**src/rtl/pulse_interval_monitor.sv**
```systemverilog
// Per-window rising-edge count and min/max edge-to-edge interval of a pulse stream,
// published through snapshot registers with a valid/ack handshake and sticky overrun.
module pulse_interval_monitor #(
  parameter int CNT_W  = 16,
  parameter int WINDOW = 1000
) (
  input  logic             clk,
  input  logic             rst,
  input  logic             ena,
  input  logic             pulse_in,
  input  logic             result_ack,
  output logic [CNT_W-1:0] count_out,
  output logic [CNT_W-1:0] min_out,
  output logic [CNT_W-1:0] max_out,
  output logic             result_valid,
  output logic             overrun
);
  localparam logic [0:0]       IDLE     = 1'b0;
  localparam logic [0:0]       RUN      = 1'b1;
  localparam logic [CNT_W-1:0] ONES     = {CNT_W{1'b1}};
  localparam logic [CNT_W-1:0] WIN_LAST = CNT_W'(WINDOW - 1);

  logic [0:0]       state;
  logic             pulse_d, has_prev;
  logic [CNT_W-1:0] win_cnt, iv_cnt, acc_cnt, acc_min, acc_max;
  logic             pulse_edge, rec, snap;
  logic [CNT_W-1:0] cnt_nxt, min_nxt, max_nxt;

  // Post-update accumulator values; these are what a snapshot captures on the last window cycle.
  always_comb begin
    pulse_edge = (state == RUN) && ena && pulse_in && !pulse_d;
    rec        = pulse_edge && has_prev;
    snap       = (state == RUN) && ena && (win_cnt == WIN_LAST);
    cnt_nxt    = acc_cnt;
    if (pulse_edge && acc_cnt != ONES) cnt_nxt = acc_cnt + CNT_W'(1);
    min_nxt    = (rec && iv_cnt < acc_min) ? iv_cnt : acc_min;
    max_nxt    = (rec && iv_cnt > acc_max) ? iv_cnt : acc_max;
  end

  always_ff @(posedge clk or posedge rst) begin
    if (rst) begin
      state    <= IDLE;
      pulse_d  <= 1'b0;
      has_prev <= 1'b0;
      win_cnt  <= '0;
      iv_cnt   <= '0;
      acc_cnt  <= '0;
      acc_min  <= ONES;
      acc_max  <= '0;
    end else begin
      pulse_d <= pulse_in;
      case (state)
        IDLE: if (ena) state <= RUN;
        RUN: begin
          if (!ena) begin
            state    <= IDLE;
            has_prev <= 1'b0;
            win_cnt  <= '0;
            iv_cnt   <= '0;
            acc_cnt  <= '0;
            acc_min  <= ONES;
            acc_max  <= '0;
          end else begin
            // Interval counter and has_prev run across window boundaries.
            if (pulse_edge) begin
              iv_cnt   <= CNT_W'(1);
              has_prev <= 1'b1;
            end else if (iv_cnt != ONES) begin
              iv_cnt <= iv_cnt + CNT_W'(1);
            end
            if (snap) begin
              win_cnt <= '0;
              acc_cnt <= '0;
              acc_min <= ONES;
              acc_max <= '0;
            end else begin
              win_cnt <= win_cnt + CNT_W'(1);
              acc_cnt <= cnt_nxt;
              acc_min <= min_nxt;
              acc_max <= max_nxt;
            end
          end
        end
        default: state <= IDLE;
      endcase
    end
  end

  always_ff @(posedge clk or posedge rst) begin
    if (rst) begin
      count_out    <= '0;
      min_out      <= '0;
      max_out      <= '0;
      result_valid <= 1'b0;
      overrun      <= 1'b0;
    end else if (snap) begin
      count_out    <= cnt_nxt;
      min_out      <= min_nxt;
      max_out      <= max_nxt;
      result_valid <= 1'b1;
      // A same-cycle ack consumed the old snapshot, so nothing was lost.
      if (result_ack)        overrun <= 1'b0;
      else if (result_valid) overrun <= 1'b1;
    end else if (result_ack && result_valid) begin
      result_valid <= 1'b0;
      overrun      <= 1'b0;
    end
  end

endmodule

```
**config.mk**
```make
export PLATFORM = asap7
export DESIGN_NAME = pulse_interval_monitor
export DESIGN_NICKNAME = d
export VERILOG_FILES = /design/src/rtl/pulse_interval_monitor.sv
export SDC_FILE = /design/constraint.sdc
export NUM_CORES = 1
export LEC_CHECK = 0
export BUFFER_PORTS_ARGS = -buffer_cell BUFx2_ASAP7_75t_R
export CAP_MARGIN = 10
export CORE_MARGIN = 1.5
export CORE_UTILIZATION = 40
export CORNER = BC
export DETAILED_ROUTE_END_ITERATION = 12
export PLACE_DENSITY = 0.6
export SYNTH_ARGS = -nofsm -noshare
export SYNTH_HDL_FRONTEND = slang
export SYNTH_SLANG_ARGS = --single-unit
```
**constraint.sdc**
```tcl
# times in ps, capacitances in fF
create_clock -name clk -period 410 [get_ports clk]
set_clock_uncertainty 10 [all_clocks]
set_input_delay 20.5 -clock clk [delete_from_list [all_inputs] [get_ports clk]]
set_output_delay 20.5 -clock clk [all_outputs]
set_load 0.5 [all_outputs]
```
==> results of run 1 <==
state kept, by name, summed over array words and instances, names as in the netlist:
name	cells
state	1
win_cnt	16
acc_max	16
min_out	16
pulse_d	1
acc_min	16
acc_cnt	16
result_valid	1
iv_cnt	16
has_prev	1
max_out	16
overrun	1
count_out	16
logic make-up (layout without fill, tap and decap cells):
| group | count (synthesis) | after routing | share of synthesized area [%] |
|---|---|---|---|
| AO/OA/AOI/OAI | 234 | 234 | 24.8 |
| XOR/XNOR | 34 | 34 | 4.89 |
| adder cells (fa/ha/maj) | 2 | 2 | 0.235 |
| buffers and inverters | 151 | 221 | 7.98 |
| flip-flops | 133 | 133 | 45.2 |
| other | 1 | 133 | 0.0392 |
| AND/OR/NAND/NOR | 201 | 201 | 16.9 |
through the flow:
stage          hold WS (ps)  worst slack, ps
4_1_cts                2.13             75.0
3_3_place_gp           15.2             81.4
5_1_grt                1.84             69.0
6_report               6.22             73.9
2_1_floorplan         0.528             16.3
3_5_place_dp           15.1             79.0
critical path, delay by kind of cell (launching register included):
family,cells,cell delay [ps]
AOI/OAI and AO/OA,1,15
DFF,1,61
and+or+nand+nor,6,210
xor gates and xnor gates,1,22
worst max path at each step:
stage,start,to,slack (ps),depth (start not counted)
finish,iv_cnt[3],iv_cnt[12],74,8
global placement,iv_cnt[3],iv_cnt[12],81,8
CTS,iv_cnt[3],iv_cnt[12],75,8
global route,iv_cnt[3],iv_cnt[12],69,8
detailed placement,iv_cnt[3],iv_cnt[12],79,8
floorplan,rst,acc_min[0],16,1
power by group through the flow:
stage	Combinational (mW)	Sequential, mW	Clock (mW)
global route	0.226	0.385	0.555
CTS	0.215	0.383	0.538
detailed placement	0.211	0.391	0
finish	0.215	0.383	0.533
global placement	0.209	0.391	0
floorplan	0.215	0.372	0
layout make-up:
cell class | count | area [µm²] | area share [%]
repair buffers | 91 | 7.16 | 5.56
clock buffers | 22 | 4.48 | 3.48
flip-flops and latches | 133 | 50.4 | 39.2
clock inverters | 9 | 0.787 | 0.611
well taps | 122 | 3.56 | 2.76
tie cells | 133 | 5.82 | 4.52
inverters | 99 | 4.36 | 3.39
multi-input cells | 471 | 52.2 | 40.5
synth_stat cells (3+ instances only):
cell type    number
OR5x1             3
BUFx4f            7
OA211x2          10
AOI21x1           6
XNOR2x2          23
INVx1            99
BUFx3             8
OR4x2             4
AO21x1           59
OR3x4             3
AOI211x1         15
AOI22x1          16
OR2x2            17
BUFx2            33
OR3x1            16
OR4x1            11
OA21x2           31
OAI21x1          33
XOR2x2           11
AO22x1           18
AO32x1           22
NOR3x1            4
AND2x2           24
DFFASRHQNx1     133
AND3x1           46
OAI22x1          18
NAND2x1          48
NOR2x1           10
AND4x1            9
layer usage:
layer  wire (µm)  track usage (%)  up-vias
M7             0                0        -
M5            37             1.53        0
M2           991             18.4     4388
M6             0                0        0
M4           180             1.97       37
M1             -                -     2874
M3          1050             13.3      378
==> summary.md, run 1 <==
| Metric | Value |
|---|---|
| Status | `complete, no violations` |
| # diodes | `0` |
| TritonCTS Buffers | `17` |
| YS warnings | `1` |
| Most common cell on crit path | `OR4x2` |
| Clock power share | `between 40% and 50%` |
| Crit path kind | `reg2reg` |
| Reg-to-reg startpoint | `iv_cnt[3]` |
| Sw power | `about 0.37 mW` |
| Final Cell Area | `~130 µm²` |
| HPWL after DPL | `approximately 1600 µm` |
| Largest net degree at the start of global routing | `between 40 and 50` |
| Crit-path max FO | `17` |
| Hold path endpoint | `state` |
| Slew margin rel. | `between 50% and 60%` |
| Ports | `55` |
| Worst hold start | `ena` |
| WL final | `around 2300 µm` |
| Vias in the first global route | `approximately 6.9k` |
| Reg clk slew, reported paths | `roughly 12 ps` |
| Sink Count | `133` |
| DIE AREA | `slightly below 400 µm²` |
| CTS tree | `built` |
| First-pass GRT wire length | `between 3000 and 4000 µm` |
| Clock latency on the worst-skew pair | `about 64 ps` |
| Cell row count | `61` |
| Slowest CP cell | `DFFASRHQNx1` |
| Max Root-Sink Buffers | `2` |
| P_int | `0.759 mW` |
| GPL Wtd Cong | `0.530` |
| Non-Filler Instances | `between 1k and 1.5k` |
| Starting Density | `just over 40%` |
| DP Area | `122 µm²` |
| Worst Hold Class | `in2reg` |
| Final Hold Viols | `0` |
| Routed vias | `~7.7k` |
| Logic pwr share | `a little under a fifth` |
| Setup TNS | `0 ps` |
| Die height | `slightly below 20 µm` |
| Vias/cell | `a little over 7` |
| Fraction of layout cells with a size suffix above 1 | `26.8%` |
| Layout area overhead | `15.4%` |
| Cts hold-fix bufs | `17` |
| Critical Path Start Type | `flop` |
| Sequential area share after synthesis | `45.2%` |
| Worst Tran Pin Value | `about 150 ps` |
| Dominant cell type by area after synthesis | `DFFASRHQNx1` |
| Cell Area, Synth | `112 µm²` |
| I/O Buffers | `54` |
| Worst VDD drop | `~4.6 mV` |
| Hold path cells | `4` |
| Root buffer cell | `BUFx4` |
| Synth Register Bits | `roughly 130` |
| Fmax | `just under 3000 MHz` |
| Setup violations, final | `0` |
| PD cells | `slightly below 9000 nW/µm²` |
| Pleak | `a little under 70 nW` |
| Total Routing Usage GR | `between 7 and 8%` |
| 1st-pass router iterations | `4` |
| # DRC | `0` |
| Crit path cell chain | `OR4x2 -> OR4x2 -> OR5x2 -> OR4x2 -> NAND2x2 -> OR4x1 -> XNOR2x2 -> OA21x2` |
| Worst EP arrival | `between 300 and 400 ps` |
| Fill cells | `around 1.4k` |
| Setup Fix Bufs, Post-CTS | `0` |
| Final Max Tran Viols | `0` |
| Global route overflow | `0` |
| Seq pwr share | `33.9%` |
| Main flop type after synthesis | `DFFASRHQNx1` |
| Worst reg2reg path depth | `8` |
| Core area | `275 µm²` |
| Avg Cell Area, Syn | `roughly 0.15 µm²` |
| Asr flop ratio synth | `100%` |
| Largest cells by area after synthesis | `DFFASRHQNx1 (45%), AO21x1 (4.6%), INVx1 (3.9%), NAND2x1 (3.8%), AND3x1 (3.6%)` |
| Mapped Cells | `around 760` |
| FF-to-FF End | `iv_cnt[12]` |
| Critical path required time | `roughly 450 ps` |
| Minimum clock period | `about 340 ps` |
| Final Net Count | `about 950` |
| Critical Path End Type | `flop` |
| Antenna viol nets, final | `0` |
| Commonest cells after routing, fill and taps aside | `DFFASRHQNx1 (133), TIEHIx1 (133), INVx1 (98)` |
| Violation count after the first detailed-route iteration | `between 200 and 250` |
| DR WL/cell | `between 2 and 2.5 µm` |
| Total Power | `1.13 mW` |
| Final worst path period share | `between 80% and 90%` |
| RSZ-0062 raised after global routing | `false` |
| Switch share | `~33%` |
| Post_cts resized | `0` |
| Placed cells | `1,032` |
| Final core occ | `between 40 and 50%` |
| Max Cap Violations | `0` |
| Top-area cell type share of the netlist area | `a little under half` |
| Highest cell delay on the worst timing path | `~61 ps` |
| Die Wd | `19.7 µm` |
| Depth of the CTS H-tree | `4` |
| Flop2flop setup slack | `74 ps` |
| Yosys cell types | `44` |
Note: power is estimated with default switching activity, not from simulation.
==> run 2: changes to the inputs <==
--- a/config.mk
+++ b/config.mk
@@ -11,7 +11,7 @@
 export CORE_UTILIZATION = 40
 export CORNER = BC
 export DETAILED_ROUTE_END_ITERATION = 12
-export PLACE_DENSITY = 0.6
+export PLACE_DENSITY = 0.62
 export SYNTH_ARGS = -nofsm -noshare
 export SYNTH_HDL_FRONTEND = slang
 export SYNTH_SLANG_ARGS = --single-unit
==> constraint.sdc (replaced) <==
# times in ps, capacitances in fF
create_clock -name clk -period 280 [get_ports clk]
set_clock_uncertainty 10 [all_clocks]
set_input_delay 14 -clock clk [delete_from_list [all_inputs] [get_ports clk]]
set_output_delay 14 -clock clk [all_outputs]
set_load 0.5 [all_outputs]
==> summary.md, run 2 (synthesis results as in run 1) <==
| Metric | Value |
|---|---|
| Status | `complete, no violations` |
| Crit-path max FO | `6` |
| Worst EP arrival | `between 300 and 400 ps` |
| WL final | `between 2000 and 2500 µm` |
| Switch share | `about 35%` |
| FF/Latch Area | `50.4 µm²` |
| Family with the most delay on the worst path | `simple AND/OR/NAND/NOR gates` |
| Depth of the CTS H-tree | `4` |
| Critical Path End Type | `flop` |
| Max Cap Violations | `0` |
| Pleak | `about 75 nW` |
| Vias in the first global route | `7,068` |
| Setup WS post-layout | `a little over 5 ps` |
| Clock latency on the worst-skew pair | `roughly 64 ps` |
| Logic pwr share | `between 20% and 30%` |
| DP Area | `approximately 130 µm²` |
| Root buffer cell | `BUFx4` |
| Global route overflow | `0` |
| Worst VDD drop | `between 5 and 6 mV` |
| Final Max Tran Viols | `0` |
| Dpl ws | `~4.6 ps` |
| I/O Buffers | `54` |
| Final worst path period share | `a little over nine tenths` |
| Largest net degree at the start of global routing | `between 40 and 50` |
| WP buf/inv | `0` |
| Layout area overhead | `20.2%` |
| DIE AREA | `just under 400 µm²` |
| DR WL/cell | `slightly above 2 µm` |
| Final Hold Viols | `0` |
| Starting Density | `40.6%` |
| Max Root-Sink Buffers | `2` |
| GPL Wtd Cong | `roughly 0.53` |
| Crit path kind | `reg2reg` |
| Setup violations, final | `0` |
| Hold Worst Slack | `approximately 1.5 ps` |
| Sink Count | `roughly 130` |
| Crit path cell chain | `OR4x2 -> OR4x2 -> OR5x2 -> OR4x2 -> NAND2x2 -> OR4x1 -> XNOR2x2 -> OA21x2` |
| Die height | `19.7 µm` |
| Clock power share | `a little over two fifths` |
| Sw power | `about 0.57 mW` |
| Multi-input logic area | `52.3 µm²` |
| Minimum clock period | `roughly 270 ps` |
| Routed vias | `~8.0k` |
| CTS tree | `built` |
| TritonCTS Buffers | `17` |
| Total Routing Usage GR | `7.32%` |
| Final Cell Area | `roughly 130 µm²` |
| Commonest cells after routing, fill and taps aside | `DFFASRHQNx1 (133), TIEHIx1 (133), INVx1 (98)` |
| Die Wd | `19.7 µm` |
| Worst Tran Pin Value | `110 ps` |
| Critical Path Start Type | `flop` |
| Seq pwr share | `around 33%` |
| Violation count after the first detailed-route iteration | `between 200 and 250` |
| Vias/cell | `roughly 7.0` |
| Ports | `55` |
| Critical path required time | `~320 ps` |
| Cell row count | `61` |
| Setup TNS | `0 ps` |
| First-pass GRT wire length | `between 3000 and 4000 µm` |
| Fill cells | `between 1k and 1.5k` |
| Final core occ | `between 40% and 50%` |
| # DRC | `0` |
| # diodes | `0` |
| Worst Hold Class | `in2reg` |
| Highest cell delay on the worst timing path | `42 ps` |
| Fraction of layout cells with a size suffix above 1 | `approximately 31%` |
| PD cells | `around 12,000 nW/µm²` |
| Final Net Count | `~1k` |
| Slew margin rel. | `65.7%` |
| Fmax | `roughly 3600 MHz` |
| 1st-pass router iterations | `4` |
| Antenna viol nets, final | `0` |
| Slowest CP cell | `DFFASRHQNx1` |
| HPWL after DPL | `between 1500 and 2000 µm` |
| Core area | `275 µm²` |
| P_int | `roughly 1.0 mW` |
| Most common cell on crit path | `OR4x2` |
| Reg clk slew, reported paths | `approximately 12 ps` |
-- run 2: changes by cell type in the layout (fill, tap and decap cells not counted), sizes merged --
cell and delta:
INV +5, BUF +56
-- run 2: power groups by stage --
stage / Clock, mW / Combinational [mW] / Sequential (mW)
2_1_floorplan: 0 / 0.315 / 0.544
3_3_place_gp: 0 / 0.371 / 0.545
3_5_place_dp: 0 / 0.371 / 0.545
4_1_cts: 0.712 / 0.378 / 0.534
5_1_grt: 0.736 / 0.400 / 0.535
6_report: 0.704 / 0.384 / 0.534
-- run 2: worst paths after layout --
path,start,end,slack [ps],cells after the start
setup / recovery,iv_cnt[0],iv_cnt[12],5,8
hold / removal,pulse_in,pulse_d,2,6
setup reg to reg,iv_cnt[0],iv_cnt[12],5,8
hold reg to reg,overrun,overrun,28,1
max in group asynchronous,rst,min_out[3],182,7
min in group asynchronous,rst,max_out[6],7,6
-- run 2: per-stage QoR --
| step | total power, mW | cells |
|---|---|---|
| finish | 1.62 | 1141 |
| global route | 1.67 | 1141 |
| CTS | 1.62 | 1136 |
| detailed placement | 0.917 | 1085 |
| global placement | 0.916 | 1085 |
| floorplan | 0.859 | 888 |
-- run 2: layout make-up --
class,count,area share (%)
clock inverters,14,0.935
tie cells,133,4.34
clock buffers,18,2.57
well taps,122,2.65
inverters,99,3.25
multi-input cells,471,39.0
repair buffers,151,9.65
flip-flops and latches,133,37.6
-- run 2: layer usage --
layer,wire length (µm),track usage (%)
M5,54,2.00
M2,998,18.8
M4,180,1.83
M3,1070,13.5
M6,0,0
M7,0,0
-- run 2: tightest hold or removal path: cells and delay by family --
kind / cells / cell delay (ps)
buffers and inverters: 6 / 72
-- run 2: repair_timing --
| action | 4_1_cts | 5_1_grt |
|---|---|---|
| endpoints found under the hold margin | 64 | 0 |
| setup buffers | 0 | 5 |
| endpoints found under the setup margin | 0 | 21 |
| resized for setup | 0 | 2 |
| hold buffers | 19 | 0 |
==> run 3: changes to the inputs <==
--- a/config.mk
+++ b/config.mk
@@ -8,10 +8,10 @@
 export BUFFER_PORTS_ARGS = -buffer_cell BUFx2_ASAP7_75t_R
 export CAP_MARGIN = 10
 export CORE_MARGIN = 1.5
-export CORE_UTILIZATION = 40
+export CORE_UTILIZATION = 55
 export CORNER = BC
 export DETAILED_ROUTE_END_ITERATION = 12
-export PLACE_DENSITY = 0.62
+export PLACE_DENSITY = 0.79
 export SYNTH_ARGS = -nofsm -noshare
 export SYNTH_HDL_FRONTEND = slang
 export SYNTH_SLANG_ARGS = --single-unit
==> summary.md, run 3 (synthesis results as in run 1) <==
| Metric | Value |
|---|---|
| DIE AREA | `between 200 and 300 µm²` |
| Critical Path End Type | `flop` |
| CTS tree | `built` |
| WL final | `roughly 2200 µm` |
| Setup violations, final | `0` |
| # diodes | `0` |
| Setup TNS | `0 ps` |
| Clock power share | `a little under half` |
| WP depth | `8` |
| Routed vias | `8,092` |
| Status | `complete, no violations` |
| # DRC | `0` |
| Root buffer cell | `BUFx4` |
| Max Root-Sink Buffers | `2` |
| Critical path required time | `~320 ps` |
| Critical Path Start Type | `flop` |
| Highest cell delay on the worst timing path | `43 ps` |
| Flop2flop setup slack | `4 ps` |
| Vias in the first global route | `just over 7k` |
| HPWL after DPL | `between 1500 and 2000 µm` |
| DR WL/cell | `1.97 µm` |
| Fraction of layout cells with a size suffix above 1 | `30.7%` |
| Total Routing Usage GR | `under 10%` |
| Final Net Count | `1,004` |
| Slew margin rel. | `66.7%` |
| Worst Hold Class | `in2reg` |
| Ports | `55` |
| FF-to-FF End | `iv_cnt[12]` |
| TritonCTS Buffers | `17` |
| Worst Tran Pin Value | `~110 ps` |
| Vias/cell | `between 7 and 8` |
| WP buf/inv | `0` |
| Worst hold start | `pulse_in` |
| Family with the most delay on the worst path | `simple AND/OR/NAND/NOR gates` |
| Die height | `between 15 and 20 µm` |
| P_int | `1.18 mW` |
| Worst VDD drop | `4.73 mV` |
| Final core occ | `66.9%` |
| PD cells | `about 13,000 nW/µm²` |
| Most common cell on crit path | `OR4x2` |
| Clock latency on the worst-skew pair | `62 ps` |
| Minimum clock period | `about 280 ps` |
| Hold path cells | `6` |
| Slowest CP cell | `DFFASRHQNx1` |
| Global route overflow | `0` |
| Hold path endpoint | `pulse_d` |
| Reg-to-reg startpoint | `iv_cnt[2]` |
| I/O Buffers | `between 50 and 60` |
| Total Power | `1.71 mW` |
| Core area | `between 150 and 200 µm²` |
| Crit-path max FO | `4` |
| Fill cells | `around 1.0k` |
| Crit path cell chain | `OR4x2 -> OR4x2 -> OR5x2 -> OR4x2 -> NAND2x2 -> OR4x1 -> XNOR2x2 -> OA21x2` |
| Starting Density | `56.0%` |
| Cell row count | `52` |
| First-pass GRT wire length | `about 3600 µm` |
| GPL Wtd Cong | `around 0.57` |
| Sw power | `around 0.53 mW` |
| Seq pwr share | `a little under a third` |
| Final Hold Viols | `0` |
| Pleak | `approximately 75 nW` |
| Fmax | `around 3600 MHz` |
| Hold Worst Slack | `2.50 ps` |
| Switch share | `30.9%` |
| Worst EP arrival | `~310 ps` |
| Final worst path period share | `a little under 100%` |
| Commonest cells after routing, fill and taps aside | `DFFASRHQNx1 (133), TIEHIx1 (133), INVx1 (98)` |
| Depth of the CTS H-tree | `4` |
| Logic pwr share | `21.7%` |
| Worst reg2reg path depth | `8` |
| Antenna viol nets, final | `0` |
| Layout area overhead | `19.6%` |
| Crit path kind | `reg2reg` |
| Final Max Tran Viols | `0` |
| Reg clk slew, reported paths | `between 10 and 15 ps` |
| 1st-pass router iterations | `4` |
| Max Cap Violations | `0` |
| Largest net degree at the start of global routing | `55` |
| Sink Count | `between 100 and 150` |
| Die Wd | `about 17 µm` |
| Violation count after the first detailed-route iteration | `between 200 and 300` |
run 3: layer usage:
metal,up-vias,wire length (µm),track usage (%),part of all wire (%)
M3,554,1060,17.5,48
M6,0,0,0,0
M1,2981,-,-,-
M5,0,33,1.88,1.5
M4,48,269,2.04,12
M2,4509,838,23.3,38
M7,-,0,0,0
run 3: worst max-delay path by stage:
stage                       to  slack, ps  startpoint
global route        iv_cnt[12]       -0.4   iv_cnt[0]
floorplan           iv_cnt[12]        -19   iv_cnt[3]
detailed placement   iv_cnt[3]          5   iv_cnt[0]
global placement     iv_cnt[3]          6   iv_cnt[0]
CTS                  iv_cnt[3]          1   iv_cnt[0]
finish              iv_cnt[12]          4   iv_cnt[2]
run 3: per-stage QoR:
step,setup slack (ps),std cells,cell area (µm²)
3_3_place_gp,6.05,1062,126
5_1_grt,-0.450,1116,133
4_1_cts,1.48,1113,133
6_report,4.12,1116,133
2_1_floorplan,-18.7,888,117
3_5_place_dp,4.60,1062,126
run 3: repair_timing:
action                                 in CTS  in global routing
setup endpoints to repair                   0                 21
setup buffers                               0                  3
endpoints found under the hold margin      63                  0
gates resized for setup                     0                  2
hold buffers                               19                  0
run 3: layout make-up:
type	instances	area (µm²)	area share, %
sequential	133	50.4	37.8
timing repair buffer	144	12.1	9.04
tap	104	3.03	2.27
inverter	99	4.36	3.27
tie	133	5.82	4.36
clock inverter	5	0.379	0.284
multi-input combinational	471	52.2	39.1
clock buffer	27	5.19	3.89
run 3: power groups by stage:
stage | logic, mW | registers [mW] | clock network [mW]
3_5_place_dp | 0.355 | 0.547 | 0
3_3_place_gp | 0.352 | 0.546 | 0
2_1_floorplan | 0.315 | 0.544 | 0
4_1_cts | 0.362 | 0.536 | 0.809
6_report | 0.372 | 0.534 | 0.805
5_1_grt | 0.389 | 0.535 | 0.834
run 3: tightest hold or removal path, delay by kind of cell:
family                 cells  cell delay, ps
buffers and inverters      6              72
